This run uses the ASAP7 PDK with modified .lib files. The gates' delay, capacitance and power values were changed, so the results differ from those of the original ASAP7. The other PDK files (.lef, .gds, wire RC) are unchanged.

## config.mk

```make
export PLATFORM = asap7
export DESIGN_NAME = pwl_activation
export DESIGN_NICKNAME = d
export VERILOG_FILES = /design/src/rtl/pwl_act_pkg.sv /design/src/rtl/pwl_sigmoid_seg.sv /design/src/rtl/pwl_activation.sv
export SDC_FILE = /design/constraint.sdc
export NUM_CORES = 2
export LEC_CHECK = 0
export ABC_AREA = 1
export BC_NLDM_LIB_FILES = /design/modified/asap7sc7p5t_AO_RVT_FF_nldm_211120.lib /design/modified/asap7sc7p5t_INVBUF_RVT_FF_nldm_220122.lib /design/modified/asap7sc7p5t_OA_RVT_FF_nldm_211120.lib /design/modified/asap7sc7p5t_SIMPLE_RVT_FF_nldm_211120.lib /design/modified/asap7sc7p5t_SEQ_RVT_FF_nldm_220123.lib
export BUFFER_PORTS_ARGS = -buffer_cell BUFx2_ASAP7_75t_R
export CORE_MARGIN = 1
export CORE_UTILIZATION = 30
export CORNER = BC
export DETAILED_ROUTE_END_ITERATION = 16
export GPL_TIMING_DRIVEN = 0
export HOLD_SLACK_MARGIN = 6.0
export PLACE_DENSITY_LB_ADDON = 0.1
export SLEW_MARGIN = 20
export SYNTH_ARGS = -nofsm -noshare
export SYNTH_HDL_FRONTEND = slang
export SYNTH_SLANG_ARGS = --single-unit
export TNS_END_PERCENT = 20
```

## constraint.sdc

```tcl
# times in ps, capacitances in fF
create_clock -name clk -period 380 [get_ports clk]
set_input_delay 19 -clock clk [delete_from_list [all_inputs] [get_ports clk]]
set_output_delay 19 -clock clk [all_outputs]
set_load 0.5 [all_outputs]
```

## src/rtl/pwl_act_pkg.sv

```systemverilog
// Shared types and fixed-point constants for the piecewise-linear activation unit.
// The constants are functions of the fractional bit count so every module that
// imports this package agrees on the Q format.
package pwl_act_pkg;

    // Widest lane word the stage struct can carry; lanes narrower than this
    // are zero-extended into the value field.
    localparam int unsigned PWL_MAX_W = 64;

    typedef enum logic [1:0] {
        PWL_SIGMOID = 2'b00,
        PWL_TANH    = 2'b01,
        PWL_RELU    = 2'b10,
        PWL_BYPASS  = 2'b11
    } pwl_mode_e;

    // Per-lane pipeline payload: a non-negative magnitude plus the sign it came from.
    typedef struct packed {
        logic [PWL_MAX_W-1:0] value;
        logic                 sign;
    } pwl_lane_t;

    function automatic logic [PWL_MAX_W-1:0] pwl_one(input int unsigned frac);
        return PWL_MAX_W'(1) << frac;
    endfunction

    function automatic logic [PWL_MAX_W-1:0] pwl_half(input int unsigned frac);
        return PWL_MAX_W'(1) << (frac - 1);
    endfunction

    // 0.625 = 5/8
    function automatic logic [PWL_MAX_W-1:0] pwl_c0625(input int unsigned frac);
        return PWL_MAX_W'(5) << (frac - 3);
    endfunction

    // 0.84375 = 27/32
    function automatic logic [PWL_MAX_W-1:0] pwl_c084375(input int unsigned frac);
        return PWL_MAX_W'(27) << (frac - 5);
    endfunction

    function automatic logic [PWL_MAX_W-1:0] pwl_c1(input int unsigned frac);
        return PWL_MAX_W'(1) << frac;
    endfunction

    // 2.375 = 19/8
    function automatic logic [PWL_MAX_W-1:0] pwl_c2375(input int unsigned frac);
        return PWL_MAX_W'(19) << (frac - 3);
    endfunction

    function automatic logic [PWL_MAX_W-1:0] pwl_c5(input int unsigned frac);
        return PWL_MAX_W'(5) << frac;
    endfunction

endpackage

```

## src/rtl/pwl_sigmoid_seg.sv

```systemverilog
// Positive-half sigmoid approximation for one lane: picks the segment from the
// magnitude and forms offset + scaled magnitude. Purely combinational.
module pwl_sigmoid_seg
    import pwl_act_pkg::*;
#(
    parameter int pDATA_WIDTH = 32,
    parameter int pFRAC_NUM   = 16
) (
    input  logic [pDATA_WIDTH-1:0] a_i,
    output logic [pDATA_WIDTH-1:0] p_o
);

    localparam logic [pDATA_WIDTH-1:0] cOne     = pDATA_WIDTH'(pwl_one(pFRAC_NUM));
    localparam logic [pDATA_WIDTH-1:0] cHalf    = pDATA_WIDTH'(pwl_half(pFRAC_NUM));
    localparam logic [pDATA_WIDTH-1:0] c0625    = pDATA_WIDTH'(pwl_c0625(pFRAC_NUM));
    localparam logic [pDATA_WIDTH-1:0] c084375  = pDATA_WIDTH'(pwl_c084375(pFRAC_NUM));
    localparam logic [pDATA_WIDTH-1:0] c1       = pDATA_WIDTH'(pwl_c1(pFRAC_NUM));
    localparam logic [pDATA_WIDTH-1:0] c2375    = pDATA_WIDTH'(pwl_c2375(pFRAC_NUM));
    localparam logic [pDATA_WIDTH-1:0] c5       = pDATA_WIDTH'(pwl_c5(pFRAC_NUM));

    // Segment select on the unsigned magnitude, then offset plus logical shift.
    always_comb begin
        if (a_i >= c5) begin
            p_o = cOne;
        end else if (a_i >= c2375) begin
            p_o = c084375 + (a_i >> 5);
        end else if (a_i >= c1) begin
            p_o = c0625 + (a_i >> 3);
        end else begin
            p_o = cHalf + (a_i >> 2);
        end
    end

endmodule

```

## src/rtl/pwl_activation.sv

```systemverilog
// Multi-lane piecewise-linear activation unit (sigmoid / tanh / ReLU / bypass)
// with a 3-stage valid/ready pipeline that stalls as a whole under backpressure.
// Build option: define PWL_ACT_TANH_EN to include the tanh doubler and post-scale;
// without it, mode 01 behaves as bypass.
module pwl_activation
    import pwl_act_pkg::*;
#(
    parameter int pDATA_WIDTH = 32,
    parameter int pFRAC_NUM   = 16,
    parameter int pLANES      = 4
) (
    input  logic                          clk,
    input  logic                          rst_n,
    input  logic                          in_valid,
    output logic                          in_ready,
    input  logic [1:0]                    in_mode,
    input  logic [pLANES*pDATA_WIDTH-1:0] data_in,
    output logic                          out_valid,
    input  logic                          out_ready,
    output logic [pLANES*pDATA_WIDTH-1:0] data_out
);

    localparam int W = pDATA_WIDTH;
    localparam logic [W-1:0] cOne   = W'(pwl_one(pFRAC_NUM));
    localparam logic [W-1:0] maxPos = {1'b0, {(W-1){1'b1}}};
    localparam logic [W-1:0] minNeg = {1'b1, {(W-1){1'b0}}};

    if (pFRAC_NUM < 5 || (pDATA_WIDTH - pFRAC_NUM) < 4 || pDATA_WIDTH > int'(PWL_MAX_W)) begin : g_bad_params
        $error("pwl_activation: need pFRAC_NUM >= 5, at least 4 integer bits, and width <= PWL_MAX_W");
    end

    pwl_mode_e                     inMode;
    logic                          advance;

    logic [W-1:0]                  laneIn    [pLANES];
    logic [W-1:0]                  s1Operand [pLANES];
    pwl_lane_t                     s1Lane_d  [pLANES];
    pwl_lane_t                     s1Lane_q  [pLANES];
    logic [W-1:0]                  s1Raw_q   [pLANES];
    pwl_mode_e                     s1Mode_q;
    logic                          s1Valid_q;

    logic [W-1:0]                  segP      [pLANES];
    pwl_lane_t                     s2Lane_d  [pLANES];
    pwl_lane_t                     s2Lane_q  [pLANES];
    logic [W-1:0]                  s2Raw_q   [pLANES];
    pwl_mode_e                     s2Mode_q;
    logic                          s2Valid_q;

    logic [W-1:0]                  sFold     [pLANES];
    logic [W-1:0]                  s3Res     [pLANES];
    logic [pLANES*W-1:0]           dataOut_d;
    logic [pLANES*W-1:0]           dataOut_q;
    logic                          s3Valid_q;

    // Magnitude with the most negative word pinned to the largest positive one.
    function automatic logic [W-1:0] satAbs(input logic [W-1:0] v);
        if (!v[W-1]) begin
            return v;
        end else if (v == minNeg) begin
            return maxPos;
        end else begin
            return -v;
        end
    endfunction

`ifdef PWL_ACT_TANH_EN
    // 2x with clamping to the signed range, used to turn sigmoid into tanh.
    function automatic logic [W-1:0] satDouble(input logic [W-1:0] v);
        if (v[W-1] != v[W-2]) begin
            return v[W-1] ? minNeg : maxPos;
        end else begin
            return {v[W-2:0], 1'b0};
        end
    endfunction
`endif

    assign inMode    = pwl_mode_e'(in_mode);
    assign advance   = !s3Valid_q || out_ready;
    assign in_ready  = advance && rst_n;
    assign out_valid = s3Valid_q;
    assign data_out  = dataOut_q;

    // Stage 1 front end: unpack lanes, optionally double for tanh, take magnitude and sign.
    always_comb begin
        for (int i = 0; i < pLANES; i++) begin
            laneIn[i]    = data_in[i*W +: W];
            s1Operand[i] = laneIn[i];
`ifdef PWL_ACT_TANH_EN
            if (inMode == PWL_TANH) begin
                s1Operand[i] = satDouble(laneIn[i]);
            end
`endif
            s1Lane_d[i].value = PWL_MAX_W'(satAbs(s1Operand[i]));
            s1Lane_d[i].sign  = s1Operand[i][W-1];
        end
    end

    for (genvar g = 0; g < pLANES; g++) begin : g_seg
        pwl_sigmoid_seg #(
            .pDATA_WIDTH (pDATA_WIDTH),
            .pFRAC_NUM   (pFRAC_NUM)
        ) u_seg (
            .a_i (s1Lane_q[g].value[W-1:0]),
            .p_o (segP[g])
        );
    end

    // Stage 2 payload: segment result with the sign carried alongside.
    always_comb begin
        for (int i = 0; i < pLANES; i++) begin
            s2Lane_d[i].value = PWL_MAX_W'(segP[i]);
            s2Lane_d[i].sign  = s1Lane_q[i].sign;
        end
    end

    // Stage 3 front end: fold the sign back, apply tanh post-scale, and pick by mode.
    always_comb begin
        dataOut_d = '0;
        for (int i = 0; i < pLANES; i++) begin
            sFold[i] = s2Lane_q[i].sign ? (cOne - s2Lane_q[i].value[W-1:0])
                                        : s2Lane_q[i].value[W-1:0];
            case (s2Mode_q)
                PWL_SIGMOID: s3Res[i] = sFold[i];
`ifdef PWL_ACT_TANH_EN
                PWL_TANH:    s3Res[i] = {sFold[i][W-2:0], 1'b0} - cOne;
`endif
                PWL_RELU:    s3Res[i] = s2Raw_q[i][W-1] ? '0 : s2Raw_q[i];
                default:     s3Res[i] = s2Raw_q[i];
            endcase
            dataOut_d[i*W +: W] = s3Res[i];
        end
    end

    // All three stages shift together on advance and hold otherwise.
    always_ff @(posedge clk or negedge rst_n) begin
        if (!rst_n) begin
            s1Valid_q <= 1'b0;
            s2Valid_q <= 1'b0;
            s3Valid_q <= 1'b0;
            s1Mode_q  <= PWL_SIGMOID;
            s2Mode_q  <= PWL_SIGMOID;
            dataOut_q <= '0;
            for (int i = 0; i < pLANES; i++) begin
                s1Lane_q[i] <= '0;
                s2Lane_q[i] <= '0;
                s1Raw_q[i]  <= '0;
                s2Raw_q[i]  <= '0;
            end
        end else if (advance) begin
            s1Valid_q <= in_valid;
            s2Valid_q <= s1Valid_q;
            s3Valid_q <= s2Valid_q;
            s1Mode_q  <= inMode;
            s2Mode_q  <= s1Mode_q;
            dataOut_q <= dataOut_d;
            for (int i = 0; i < pLANES; i++) begin
                s1Lane_q[i] <= s1Lane_d[i];
                s2Lane_q[i] <= s2Lane_d[i];
                s1Raw_q[i]  <= laneIn[i];
                s2Raw_q[i]  <= s1Raw_q[i];
            end
        end
    end

endmodule

```

## asap7_excerpts/config.mk

```make
# Excerpt of asap7/config.mk
# A value set with ?= is a default, which the design's own settings replace.
export DONT_USE_CELLS          = *x1p*_ASAP7* *xp*_ASAP7*
export DONT_USE_CELLS          += SDF* ICG*
export MIN_ROUTING_LAYER       ?= M2
export MIN_CLK_ROUTING_LAYER   ?= M4
export MAX_ROUTING_LAYER       ?= M7
```

## asap7_excerpts/tech.lef

```lef
# Excerpt of asap7/lef/asap7_tech_1x_201209.lef
LAYER M1
  TYPE ROUTING ;
  DIRECTION VERTICAL ;
  PITCH 0.036 ;
  WIDTH 0.018 ;
END M1
LAYER M2
  TYPE ROUTING ;
  DIRECTION HORIZONTAL ;
  WIDTH 0.018 ;
  PITCH 0.045 0.036 ;
END M2
LAYER M3
  TYPE ROUTING ;
  DIRECTION VERTICAL ;
  PITCH 0.036 ;
  WIDTH 0.018 ;
END M3
LAYER M4
  TYPE ROUTING ;
  DIRECTION HORIZONTAL ;
  PITCH 0.048 ;
  WIDTH 0.024 ;
END M4
LAYER M5
  TYPE ROUTING ;
  DIRECTION VERTICAL ;
  PITCH 0.048 ;
  WIDTH 0.024 ;
END M5
LAYER M6
  TYPE ROUTING ;
  DIRECTION HORIZONTAL ;
  PITCH 0.064 ;
  WIDTH 0.032 ;
END M6
LAYER M7
  TYPE ROUTING ;
  DIRECTION VERTICAL ;
  PITCH 0.064 ;
  WIDTH 0.032 ;
  TYPE ROUTING ;
  DIRECTION VERTICAL ;
END M7
# Excerpt of asap7/lef/asap7sc7p5t_28_R_1x_220121a.lef
SITE asap7sc7p5t
  CLASS CORE ;
  SIZE 0.054 BY 0.270 ;
END asap7sc7p5t
```

## asap7_excerpts/setRC.tcl

```tcl
# Excerpt of asap7/setRC.tcl
# Resistance in kohm and capacitance in fF, per um of wire. Final timing uses extracted values instead.
set_layer_rc -layer M2 -resistance 4.62311E-02 -capacitance 1.84542E-01
set_layer_rc -layer M3 -resistance 3.63251E-02 -capacitance 1.53955E-01
set_layer_rc -layer M4 -resistance 2.03083E-02 -capacitance 1.89434E-01
set_layer_rc -layer M5 -resistance 1.93005E-02 -capacitance 1.71593E-01
set_layer_rc -layer M6 -resistance 1.18619E-02 -capacitance 1.76146E-01
set_layer_rc -layer M7 -resistance 1.25311E-02 -capacitance 1.47030E-01
set_wire_rc -signal -resistance 3.23151E-02 -capacitance 1.73323E-01
set_wire_rc -clock -resistance 5.13971E-02 -capacitance 1.44549E-01
```

## asap7_excerpts/modified/cells.lib

```liberty
/* Modified .lib (not the original ASAP7 values) */
/* Excerpt of the modified library that the flow read. Cells: for some kinds of gate, the type with
   the most total area after synthesis. It also covers part of the worst setup path after layout.
   Some of that path's arcs have their delay table, with only the index points near the path's slews
   and loads. Of an arc's conditions, only those that set its delay on the path are kept. Further
   tables are examples, with their first few index points only. All files have the units and
   conditions of the first. Everything else is left out. */
/* /design/modified/asap7sc7p5t_AO_RVT_FF_nldm_211120.lib (modified) */
library (asap7sc7p5t_AO_RVT_FF_nldm_211120) {
  delay_model : table_lookup;
  capacitive_load_unit (1,ff);
  leakage_power_unit : "1pW";
  time_unit : "1ps";
  voltage_unit : "1V";
  nom_voltage : 0.77;
  lu_table_template (delay_template_7x7_x1) {
    variable_1 : input_net_transition;
    variable_2 : total_output_net_capacitance;
  }
  power_lut_template (power_template_7x7_x1) {
    variable_1 : input_transition_time;
    variable_2 : total_output_net_capacitance;
  }
  cell (AOI21x1_ASAP7_75t_R) {
    area : 0.11664;
    leakage_power () {
      value : 50.0914;
    }
    pin (Y) {
      direction : output;
      function : "(!A1 * !B) + (!A2 * !B)";
      timing () {
        related_pin : "A1";
        timing_sense : negative_unate;
        timing_type : combinational;
        cell_rise (delay_template_7x7_x1) {
          index_1 ("5, 10");
          index_2 ("0.36, 0.72");
          values ( \
            "8.6538, 10.1563", \
            "10.0171, 11.6875" \
          );
        }
      }
      internal_power () {
        related_pin : "B";
        when : "(!A1 * !A2)";
        rise_power (power_template_7x7_x1) {
          index_1 ("5, 10");
          index_2 ("0.36, 0.72, 1.44");
          values ( \
            "0.289072, 0.293328, 0.297751", \
            "0.284207, 0.286568, 0.290734" \
          );
        }
      }
    }
    pin (A1) {
      direction : input;
      capacitance : 1.30178;
    }
    pin (A2) {
      direction : input;
      capacitance : 1.14426;
    }
    pin (B) {
      direction : input;
      capacitance : 1.3037;
    }
  }
}
/* /design/modified/asap7sc7p5t_INVBUF_RVT_FF_nldm_220122.lib (modified) */
library (asap7sc7p5t_INVBUF_RVT_FF_nldm_211120) {
  lu_table_template (delay_template_7x7_x1) {
    variable_1 : input_net_transition;
    variable_2 : total_output_net_capacitance;
  }
  cell (BUFx2_ASAP7_75t_R) {
    area : 0.0729;
    leakage_power () {
      value : 51.3174;
    }
    pin (Y) {
      direction : output;
      function : "A";
      timing () {
        related_pin : "A";
        timing_sense : positive_unate;
        timing_type : combinational;
        cell_fall (delay_template_7x7_x1) {
          index_1 ("20, 40, 80");
          index_2 ("5.76, 11.52, 23.04");
          values ( \
            "32.6272, 41.9391, 60.1185", \
            "39.3949, 48.8291, 67.0317", \
            "48.7268, 58.4222, 76.5765" \
          );
        }
      }
    }
    pin (A) {
      direction : input;
      capacitance : 0.859793;
    }
  }
  cell (INVx1_ASAP7_75t_R) {
    area : 0.04374;
    leakage_power () {
      value : 17.2866;
    }
    pin (Y) {
      direction : output;
      function : "!A";
    }
    pin (A) {
      direction : input;
      capacitance : 0.998225;
    }
  }
  cell (INVx4_ASAP7_75t_R) {
    area : 0.08748;
    pin (Y) {
      direction : output;
      function : "!A";
      timing () {
        related_pin : "A";
        timing_sense : negative_unate;
        timing_type : combinational;
        cell_fall (delay_template_7x7_x1) {
          index_1 ("20, 40");
          index_2 ("5.76, 11.52, 23.04");
          values ( \
            "16.5077, 23.7046, 35.2376", \
            "21.1207, 30.7253, 45.1747" \
          );
        }
      }
    }
    pin (A) {
      direction : input;
      capacitance : 3.78622;
    }
  }
}
/* /design/modified/asap7sc7p5t_OA_RVT_FF_nldm_211120.lib (modified) */
library (asap7sc7p5t_OA_RVT_FF_nldm_211120) {
  lu_table_template (delay_template_7x7_x1) {
    variable_1 : input_net_transition;
    variable_2 : total_output_net_capacitance;
  }
  cell (OA21x2_ASAP7_75t_R) {
    area : 0.10206;
    leakage_power () {
      value : 93.5305;
    }
    pin (Y) {
      direction : output;
      function : "(A1 * B) + (A2 * B)";
    }
    pin (A1) {
      direction : input;
      capacitance : 0.636908;
    }
    pin (A2) {
      direction : input;
      capacitance : 0.667945;
    }
    pin (B) {
      direction : input;
      capacitance : 0.655411;
    }
  }
  cell (OAI22x1_ASAP7_75t_R) {
    area : 0.1458;
    pin (Y) {
      direction : output;
      function : "(!A1 * !A2) + (!B1 * !B2)";
      timing () {
        related_pin : "B2";
        timing_sense : negative_unate;
        timing_type : combinational;
        when : "(A1 * A2 * !B1)";
        cell_rise (delay_template_7x7_x1) {
          index_1 ("40, 80");
          index_2 ("0.72, 1.44");
          values ( \
            "27.9198, 32.4776", \
            "37.0005, 42.7466" \
          );
        }
      }
    }
    pin (A1) {
      direction : input;
      capacitance : 1.23357;
    }
    pin (A2) {
      direction : input;
      capacitance : 1.37525;
    }
    pin (B1) {
      direction : input;
      capacitance : 1.13752;
    }
    pin (B2) {
      direction : input;
      capacitance : 1.28674;
    }
  }
}
/* /design/modified/asap7sc7p5t_SIMPLE_RVT_FF_nldm_211120.lib (modified) */
library (asap7sc7p5t_SIMPLE_RVT_FF_nldm_250407) {
  lu_table_template (delay_template_7x7) {
    variable_1 : input_net_transition;
    variable_2 : total_output_net_capacitance;
  }
  power_lut_template (power_template_7x7) {
    variable_1 : input_transition_time;
    variable_2 : total_output_net_capacitance;
  }
  cell (AND2x2_ASAP7_75t_R) {
    area : 0.08748;
    cell_leakage_power : 46.6086;
    leakage_power () {
      value : 46.6086;
    }
    pin (Y) {
      direction : output;
      function : "(A * B)";
      timing () {
        related_pin : "A";
        timing_sense : positive_unate;
        timing_type : combinational;
        cell_rise (delay_template_7x7) {
          index_1 ("5, 10, 20");
          index_2 ("1.44, 2.88");
          values ( \
            "22.4295, 26.2701", \
            "23.9266, 27.7635", \
            "26.5984, 30.4557" \
          );
        }
      }
    }
    pin (A) {
      direction : input;
      capacitance : 0.769117;
    }
    pin (B) {
      direction : input;
      capacitance : 0.784735;
    }
  }
  cell (MAJx2_ASAP7_75t_R) {
    area : 0.13122;
    cell_leakage_power : 120.469;
    leakage_power () {
      value : 120.469;
    }
    pin (Y) {
      direction : output;
      function : "(A * B) + (A * C) + (B * C)";
      timing () {
        related_pin : "A";
        timing_sense : positive_unate;
        timing_type : combinational;
        cell_rise (delay_template_7x7) {
          index_1 ("5, 10, 20");
          index_2 ("1.44, 2.88, 5.76");
          values ( \
            "23.9465, 27.6513, 33.9892", \
            "26.0277, 29.7268, 36.0493", \
            "30.1447, 33.8328, 40.1405" \
          );
        }
      }
    }
    pin (A) {
      direction : input;
      capacitance : 0.765703;
    }
    pin (B) {
      direction : input;
      capacitance : 1.45081;
    }
    pin (C) {
      direction : input;
      capacitance : 1.24939;
    }
  }
  cell (NAND2x1_ASAP7_75t_R) {
    area : 0.08748;
    cell_leakage_power : 51.116;
    leakage_power () {
      value : 51.116;
    }
    pin (Y) {
      direction : output;
      function : "(!A) + (!B)";
      timing () {
        related_pin : "A";
        timing_sense : negative_unate;
        timing_type : combinational;
        cell_rise (delay_template_7x7) {
          index_1 ("5, 10");
          index_2 ("0.72, 1.44, 2.88");
          values ( \
            "9.46103, 11.9038, 16.6521", \
            "11.4607, 13.918, 18.6987" \
          );
        }
      }
    }
    pin (A) {
      direction : input;
      capacitance : 1.25162;
    }
    pin (B) {
      direction : input;
      capacitance : 1.25344;
    }
  }
  cell (NOR2x1_ASAP7_75t_R) {
    area : 0.08748;
    cell_leakage_power : 22.019;
    leakage_power () {
      value : 22.019;
    }
    pin (Y) {
      direction : output;
      function : "(!A * !B)";
      internal_power () {
        related_pin : "B";
        rise_power (power_template_7x7) {
          index_1 ("5, 10, 20");
          index_2 ("0.72, 1.44, 2.88");
          values ( \
            "0.565294, 0.578358, 0.588865", \
            "0.550769, 0.561603, 0.57588", \
            "0.548202, 0.553699, 0.562805" \
          );
        }
      }
    }
    pin (A) {
      direction : input;
      capacitance : 1.18749;
    }
    pin (B) {
      direction : input;
      capacitance : 1.20357;
    }
  }
  cell (NOR2x2_ASAP7_75t_R) {
    area : 0.1458;
    pin (Y) {
      direction : output;
      function : "(!A * !B)";
      timing () {
        related_pin : "A";
        timing_sense : negative_unate;
        timing_type : combinational;
        cell_rise (delay_template_7x7) {
          index_1 ("40, 80, 160");
          index_2 ("5.76, 11.52");
          values ( \
            "24.9319, 35.8329", \
            "31.0218, 44.3149", \
            "39.0627, 55.9626" \
          );
        }
      }
    }
    pin (A) {
      direction : input;
      capacitance : 2.29806;
    }
    pin (B) {
      direction : input;
      capacitance : 2.42697;
    }
  }
  cell (OR4x1_ASAP7_75t_R) {
    area : 0.10206;
    cell_leakage_power : 58.0466;
    leakage_power () {
      value : 58.0466;
    }
    pin (Y) {
      direction : output;
      function : "(A) + (B) + (C) + (D)";
      timing () {
        related_pin : "A";
        timing_sense : positive_unate;
        timing_type : combinational;
        cell_rise (delay_template_7x7) {
          index_1 ("5, 10, 20");
          index_2 ("0.72, 1.44");
          values ( \
            "12.1836, 14.6992", \
            "13.9244, 16.4431", \
            "16.3241, 18.8929" \
          );
        }
      }
    }
    pin (A) {
      direction : input;
      capacitance : 0.794885;
    }
    pin (B) {
      direction : input;
      capacitance : 0.74251;
    }
    pin (C) {
      direction : input;
      capacitance : 0.740924;
    }
    pin (D) {
      direction : input;
      capacitance : 0.762836;
    }
  }
  cell (TIEHIx1_ASAP7_75t_R) {
    area : 0.04374;
    cell_leakage_power : 0.570798;
    leakage_power () {
      value : 0.570798;
    }
    pin (H) {
      direction : output;
      function : "1";
    }
  }
  cell (XOR2x2_ASAP7_75t_R) {
    area : 0.16038;
    cell_leakage_power : 119.867;
    leakage_power () {
      value : 119.867;
    }
    pin (Y) {
      direction : output;
      function : "(A * !B) + (!A * B)";
      timing () {
        related_pin : "A";
        timing_sense : non_unate;
        timing_type : combinational;
        cell_rise (delay_template_7x7) {
          index_1 ("5, 10, 20");
          index_2 ("1.44, 2.88, 5.76");
          values ( \
            "22.5321, 25.0538, 29.3465", \
            "23.9633, 26.4891, 30.781", \
            "26.4525, 28.9804, 33.2749" \
          );
        }
      }
    }
    pin (A) {
      direction : input;
      capacitance : 1.49374;
    }
    pin (B) {
      direction : input;
      capacitance : 1.62261;
    }
  }
}
/* /design/modified/asap7sc7p5t_SEQ_RVT_FF_nldm_220123.lib (modified) */
library (asap7sc7p5t_SEQ_RVT_FF_nldm_220123) {
  lu_table_template (delay_template_7x7) {
    variable_1 : input_net_transition;
    variable_2 : total_output_net_capacitance;
  }
  power_lut_template (passive_power_template_7x1) {
    variable_1 : input_transition_time;
  }
  cell (DFFASRHQNx1_ASAP7_75t_R) {
    area : 0.37908;
    leakage_power () {
      value : 112.496;
    }
    pin (QN) {
      direction : output;
      function : "IQN";
      timing () {
        related_pin : "CLK";
        timing_sense : non_unate;
        timing_type : rising_edge;
        cell_fall (delay_template_7x7) {
          index_1 ("20, 40");
          index_2 ("2.88, 5.76");
          values ( \
            "61.8299, 73.4833", \
            "66.8364, 78.4992" \
          );
        }
      }
    }
    pin (CLK) {
      direction : input;
      capacitance : 0.538373;
      internal_power () {
        when : "(!D * !RESETN * !SETN * !QN)";
        rise_power (passive_power_template_7x1) {
          index_1 ("5, 10");
          values ( \
            "0.230805, 0.227465" \
          );
        }
      }
    }
    pin (D) {
      direction : input;
      capacitance : 0.667069;
    }
    pin (RESETN) {
      direction : input;
      capacitance : 0.859113;
    }
    pin (SETN) {
      direction : input;
      capacitance : 1.24597;
    }
    ff (IQN,IQNN) {
      clear : "!SETN";
      clocked_on : "CLK";
      next_state : "!D";
      preset : "!RESETN";
    }
  }
}
```

The following results are with the modified .lib, not the original.
Yosys cells after proc, flatten, opt, wreduce, memory -nomap -nowiden
Index checks and enable logic that the tools add are counted.

Equal/unequal tests: 5. Muxes and demuxes: 32. $lt $le $gt $ge: 12. Add/subtract/negate cells: 20. Reductions and logical operators: 4.

Operators with widths (count): 32-bit two-way mux (24); 32-bit one-hot mux with 2 select lines (4); 32-bit equality test, second input constant (4); 32-bit by 17-bit >= comparator with 1-bit output, second input constant (4); 32-bit by 18-bit >= comparator with 1-bit output, second input constant (4); 32-bit by 19-bit >= comparator with 1-bit output, second input constant (4); 32-bit negator (4); 17-bit by 32-bit subtractor with 32-bit output, first input constant (4); 16-bit by 30-bit adder with 31-bit output, first input constant (4); 31-bit two-way mux (4); 16-bit by 29-bit adder with 30-bit output, first input constant (4); 16-bit by 27-bit adder with 28-bit output, first input constant (4); 2-bit equality test, second input constant (1); 2-bit logical NOT (1); 1-bit logical AND (1); 1-bit logical NOT (1); 1-bit logical OR (1).

Word-level logic and storage cells: 103. Input bits: 134. Output and inout port bits: 130. Bits in registers: 655.

Logic depth before layout (Yosys ltp)
Depth in word-level cells: 4. Mapped depth: 10. Mapped depth without buffers: 10.

By module
A second synthesis with hierarchy kept.

Cell total of the unflattened synthesis: 4387. Area total of the unflattened synthesis: 589.980 µm².

By module, submodules not included: pwl_activation (cells an instance 3923, sequential area each 243.748 µm², times used 1, area each 540.933 µm²); pwl_sigmoid_seg (cells an instance 116, sequential area each 0.000 µm², times used 4, area each 12.262 µm²).

Least setup slack after synthesis
Ideal clock, no wire load.

Path kind: flip-flop to flip-flop. From: register s2Lane_q[196] (netlist bit). To: register dataOut_q[21], in the netlist data_out[21]. Path buffers: 1. Arrival: 297.9 ps. Library setup time: 19.1 ps. Clock period less this slack: 317.0 ps. Stages on the path, launching flop included: 10. Required time: 360.9 ps. Path slack: 63.0 ps. Cells stage by stage: DFFASRHQNx1 -> NAND2x2 -> NOR2x2 -> INVx3 -> NOR2x2 -> NAND3x2 -> NOR2x2 -> OR4x2 -> BUFx6f -> AOI21x1.

Cells in the longest elaborated chain, start to end: 3.

Ends and longest elaborated chain: start, declared (line pwl_activation.sv:45) `pwl_lane_t s2Lane_q [pLANES];`; start signal, assigned by index (line pwl_activation.sv:159) `s2Lane_q[i] <= s2Lane_d[i];`; 17-bit by 32-bit subtractor with 32-bit output (line pwl_activation.sv:121) `sFold[i] = s2Lane_q[i].sign ? (cOne - s2Lane_q[i].value[W-1:0])`; 32-bit two-way mux (line pwl_activation.sv:121); 32-bit one-hot mux with 2 select lines (line pwl_activation.sv:123) `case (s2Mode_q)`; end signal, assigned (line pwl_activation.sv:156) `dataOut_q <= dataOut_d;`; end, declared (line pwl_activation.sv:53) `logic [pLANES*W-1:0] dataOut_q;`.

Every way passes these cells. A chain may end at the register's enable or synchronous reset.

Worst setup path in the final report
From: register s3Valid_q, in the netlist out_valid. To: register s2Lane_q[1] (netlist bit).

Cells in the longest elaborated chain, start to end: 2.

Ends and longest elaborated chain: start, declared (line pwl_activation.sv:54) `logic s3Valid_q;`; start signal, assigned (line pwl_activation.sv:153) `s3Valid_q <= s2Valid_q;`; 1-bit logical NOT (line pwl_activation.sv:79) `assign advance = !s3Valid_q || out_ready;`; 1-bit logical OR (line pwl_activation.sv:79).

Every way passes these cells.

The excerpt's cells in the synthesized netlist
Cells by type: DFFASRHQNx1 (count 575, total area 217.971 µm²); NOR2x1 (count 480, total area 41.990 µm²); AOI21x1 (count 319, total area 37.208 µm²); NAND2x1 (count 335, total area 29.306 µm²); OA21x2 (count 157, total area 16.023 µm²); INVx1 (count 349, total area 15.265 µm²); AND2x2 (count 155, total area 13.559 µm²); XOR2x2 (count 76, total area 12.189 µm²); BUFx2 (count 156, total area 11.372 µm²); OR4x1 (count 45, total area 4.593 µm²); NOR2x2 (count 19, total area 2.770 µm²); OAI22x1 (count 17, total area 2.479 µm²); MAJx2 (count 2, total area 0.262 µm²); TIEHIx1 (count 1, total area 0.044 µm²); other types (27) (count 724, total area 80.919 µm²); total (count 3410, total area 485.951 µm²).

Slew, load and delay along the final worst setup path
Extracted parasitics: loads include the wires, and delays are computed at the effective capacitance, not at the whole load.

Path kind: flip-flop to flip-flop. Launch clock arrival: 127.5 ps.

Arc by arc: DFFASRHQNx1 (timing arc CLK to QN, edge in and out rise to fall, wire delay to the input 0.0 ps, input transition 24.5 ps, output load 4.02 fF, cell delay 67.2 ps, output arrival 194.7 ps); NOR2x2 (timing arc A to Y, edge in and out fall to rise, wire delay to the input 0.8 ps, input transition 41.3 ps, output load 5.86 fF, cell delay 24.6 ps, output arrival 220.1 ps); INVx4 (timing arc A to Y, edge in and out rise to fall, wire delay to the input 1.6 ps, input transition 33.7 ps, output load 6.34 fF, cell delay 19.8 ps, output arrival 241.6 ps); BUFx6f (timing arc A to Y, edge in and out fall to fall, wire delay to the input 2.1 ps, input transition 28.0 ps, output load 7.97 fF, cell delay 27.2 ps, output arrival 270.9 ps); BUFx3 (timing arc A to Y, edge in and out fall to fall, wire delay to the input 0.2 ps, input transition 16.2 ps, output load 12.10 fF, cell delay 32.9 ps, output arrival 304.0 ps); BUFx2 (timing arc A to Y, edge in and out fall to fall, wire delay to the input 2.4 ps, input transition 34.2 ps, output load 22.43 fF, cell delay 58.6 ps, output arrival 365.0 ps); BUFx3 (timing arc A to Y, edge in and out fall to fall, wire delay to the input 7.7 ps, input transition 90.6 ps, output load 20.16 fF, cell delay 55.9 ps, output arrival 428.6 ps); OAI22x1 (timing arc B2 to Y, edge in and out fall to rise, wire delay to the input 14.1 ps, input transition 71.2 ps, output load 0.88 fF, cell delay 36.2 ps, output arrival 478.9 ps).

Arrival: 479.0 ps. Required time: 482.9 ps. Path slack: 3.9 ps.

The following results are with the modified .lib, not the original.
==> results.json <==
{
  "finalCoreUtilization_pct": 38.78,
  "dr_wl_m3_um": 7662,
  "dieArea_mm2": 0.001785,
  "cts.clk_slew.worst_paths_ps": 25,
  "fmax_mhz": 2659,
  "hold_violations": 0,
  "yosysTopAreaCell": "DFFASRHQNx1",
  "wl_m4_um": 856,
  "async_flop_share_pct": 100.0,
  "crit_family": "buffers and inverters",
  "drt_iter0_drc": 592,
  "critPathMaxFanout": 10,
  "grt_max_degree": 70,
  "first_pass_iters": 4,
  "synthToLayoutAreaGrowth_pct": 28.10,
  "setup-tns-final_ps": 0,
  "die_y_um": 42.25,
  "worstReg2RegStart": "out_valid$_DFFE_PN0P_",
  "fin_area_um2": 622.5,
  "wl_per_cell_um": 2.734,
  "synth_ff_type": "DFFASRHQNx1",
  "place_congestion": 0.5735,
  "worstSetupEndpointType": "flop",
  "start_util_pct": 30.27,
  "cts_buffer_depth": 3,
  "grt_usage_pct": 9.998,
  "cts_buffers": 27,
  "drive_above_1_share_pct": 37.01,
  "synth_common_cells": "DFFASRHQNx1 (575), NOR2x1 (480), INVx1 (349)",
  "clockRootBuffer": "BUFx8",
  "cp_cell_sequence": "NOR2x2 > INVx4 > BUFx6f > BUFx3 > BUFx2 > BUFx3 > OAI22x1",
  "slew_headroom_pct": 38.16,
  "post-route-min-period_ps": 376.1,
  "power_density_mw_per_mm2": 11720,
  "cpMostUsedCell": "BUFx3",
  "cts_tree": "built",
  "drt-vias-per-instance": 6.812,
  "outcome": "complete, no violations",
  "clock_latency_ps": 130,
  "diodes": 0,
  "cts_max_level": 1,
  "place_area_um2": 545.2,
  "report.final.slew_viol_count": 0,
  "rsz0062_at_grt": "yes",
  "regArea_um2": 218.0,
  "grt_pass1_vias": 34300,
  "min_path_type": "in -> reg",
  "yosys_warnings": 1,
  "clock-sinks": 575,
  "synthCells": 3410,
  "synth_cell_types": 41,
  "avgSynthCellArea_um2": 0.1425,
  "yosys.cell_count.top_type": "DFFASRHQNx1",
  "grt_overflow": 0,
  "start_kind": "flop",
  "power.leakage_uw": 0.1876,
  "drc": 0,
  "ys_ff_latch": 575,
  "startpoint": "out_valid$_DFFE_PN0P_",
  "drv_cap": 0,
  "postRouteAntennaNets": 0,
  "multi_input_area_um2": 237.4,
  "fin_skew_ps": 19.22,
  "grt_pass1_wl_um": 21970,
  "seq_area_frac_synth_pct": 44.85,
  "nets": 5306,
  "io_buffers": 259,
  "ios": 264,
  "die-width_um": 42.25,
  "worstMarginPinSlew_ps": 197.9,
  "dp_hpwl_um": 11020,
  "crit_type": "reg -> reg",
  "cp.required_ps": 483,
  "core-area_mm2": 0.001605,
  "yosysTopAreaCellShare_pct": 44.85,
  "peakVddDrop_v": 0.005749,
  "worstPathArrival_ps": 479,
  "fin_crit_sh_pct": 98.97,
  "top_layer": "M5",
  "n_fill_cell": 8419,
  "wl_um": 15210,
  "netlist_area_um2": 486.0,
  "vias": 37890,
  "worstHoldStart": "data_in[27]",
  "synthTopCellsByArea": "DFFASRHQNx1 (45%), NOR2x1 (8.6%), AOI21x1 (7.7%)",
  "slowest_delay_ps": 67,
  "setup_viol": 0,
  "cp_slowest_cell": "DFFASRHQNx1",
  "critPathBufInv": 5,
  "fp-row-count": 148,
  "drt-m2-wl_um": 6426
}
-- final cells by class --
class                           instances  share of cell area (%)
Buffer                                177                   2.422
Clock buffer                           36                   1.525
Clock inverter                         12                  0.1967
Inverter                              374                   2.731
Multi-Input combinational cell       2282                   38.13
Sequential cell                       575                   35.01
Tap cell                              371                   1.738
Tie cell                              575                   4.040
Timing Repair Buffer                 1160                   14.20
-- cells by family (layout without fill, tap and decap cells) --
group,Yosys count,in the layout,share of synthesized area [%]
and+or+nand+nor,1164,1164,22.46
AOI/OAI and AO/OA,1012,1012,22.85
DFF,575,575,44.85
buffers and inverters,552,1759,6.343
xor gates and xnor gates,104,104,3.432
adders and majority gates,2,2,0.05401
other,1,575,0.009001
-- worst min-delay path: stages --
cell and delay (ps):
BUFx2 14, BUFx2 17, BUFx2 17, BUFx2 17, BUFx2 17, BUFx2 23, AOI21x1 12, NOR2x1 11
AOI21x1 12
-- stage by stage --
| step | cells | hold slack (ps) | setup slack, ps | power, µW |
|---|---|---|---|---|
| 5_1_grt | 5562 | 13.66 | -8.543 | 7612 |
| 3_5_place_dp | 4624 | 32.95 | -56.31 | 5599 |
| 6_report | 5562 | 16.98 | 3.920 | 7296 |
| 4_1_cts | 5563 | 6.084 | -12.93 | 7357 |
| 2_1_floorplan | 3984 | -1.453 | 62.96 | 4696 |
| 3_3_place_gp | 4614 | 46.35 | -1122 | 5666 |
-- flip-flops by register name (all words and copies together), names as in the netlist --
name,count
data_out,128
s1Raw_q,124
s2Raw_q,124
s1Lane_q,120
s2Lane_q,72
s1Mode_q,2
s2Mode_q,2
out_valid,1
s1Valid_q,1
s2Valid_q,1
-- path summary, 6_finish.rpt --
kind,end,cells after the start,slack [ps]
worst min register to register,out_valid$_DFFE_PN0P_,1,39
max in group asynchronous,s2Raw_q[59]$_DFFE_PN0P_,9,108
worst min-delay path,s1Lane_q[223]$_DFFE_PN0P_,9,17
worst max-delay path,s2Lane_q[1]$_DFFE_PN0P_,7,4
worst max register to register,s2Lane_q[1]$_DFFE_PN0P_,7,4
min in group asynchronous,data_out[21]$_DFFE_PN0P_,7,32
-- report_power, final --
part           internal (µW)  leakage [µW]  switching (µW)
logic                   1270         0.142            2020
clock network            576       0.00595             945
registers               1950        0.0394             522
total                   3810         0.188            3490
-- metal layers --
metal	track usage, %	vias up
M1	-	14000
M4	1.585	212
M2	24.59	22170
M6	0	0
M5	1.107	0
M3	21.19	1505
M7	0	-
-- placed cells by master (no fill, tap or decap), types with 22 or more instances in the layout --
cell / instances
AND2x2: 154
AND3x1: 27
AO21x1: 306
AOI21x1: 319
AOI22x1: 95
BUFx16f: 24
BUFx2: 1266
BUFx3: 39
DFFASRHQNx1: 575
INVx1: 347
NAND2x1: 334
NAND3x1: 26
NOR2x1: 478
OA21x2: 157
OA22x2: 23
OAI21x1: 88
OR2x2: 22
OR4x1: 45
TIEHIx1: 575
XNOR2x2: 28
XOR2x2: 76
-- what timing repair did --
| item | CTS | global route |
|---|---|---|
| setup buffers | 7 | 0 |
| pin swaps | 1 | 2 |
| resized for setup | 37 | 35 |
| hold buffers | 884 | 0 |
| endpoints found under the hold margin | 482 | 0 |
| setup endpoints to repair | 444 | 340 |
Power figures use the tool's default switching activity.
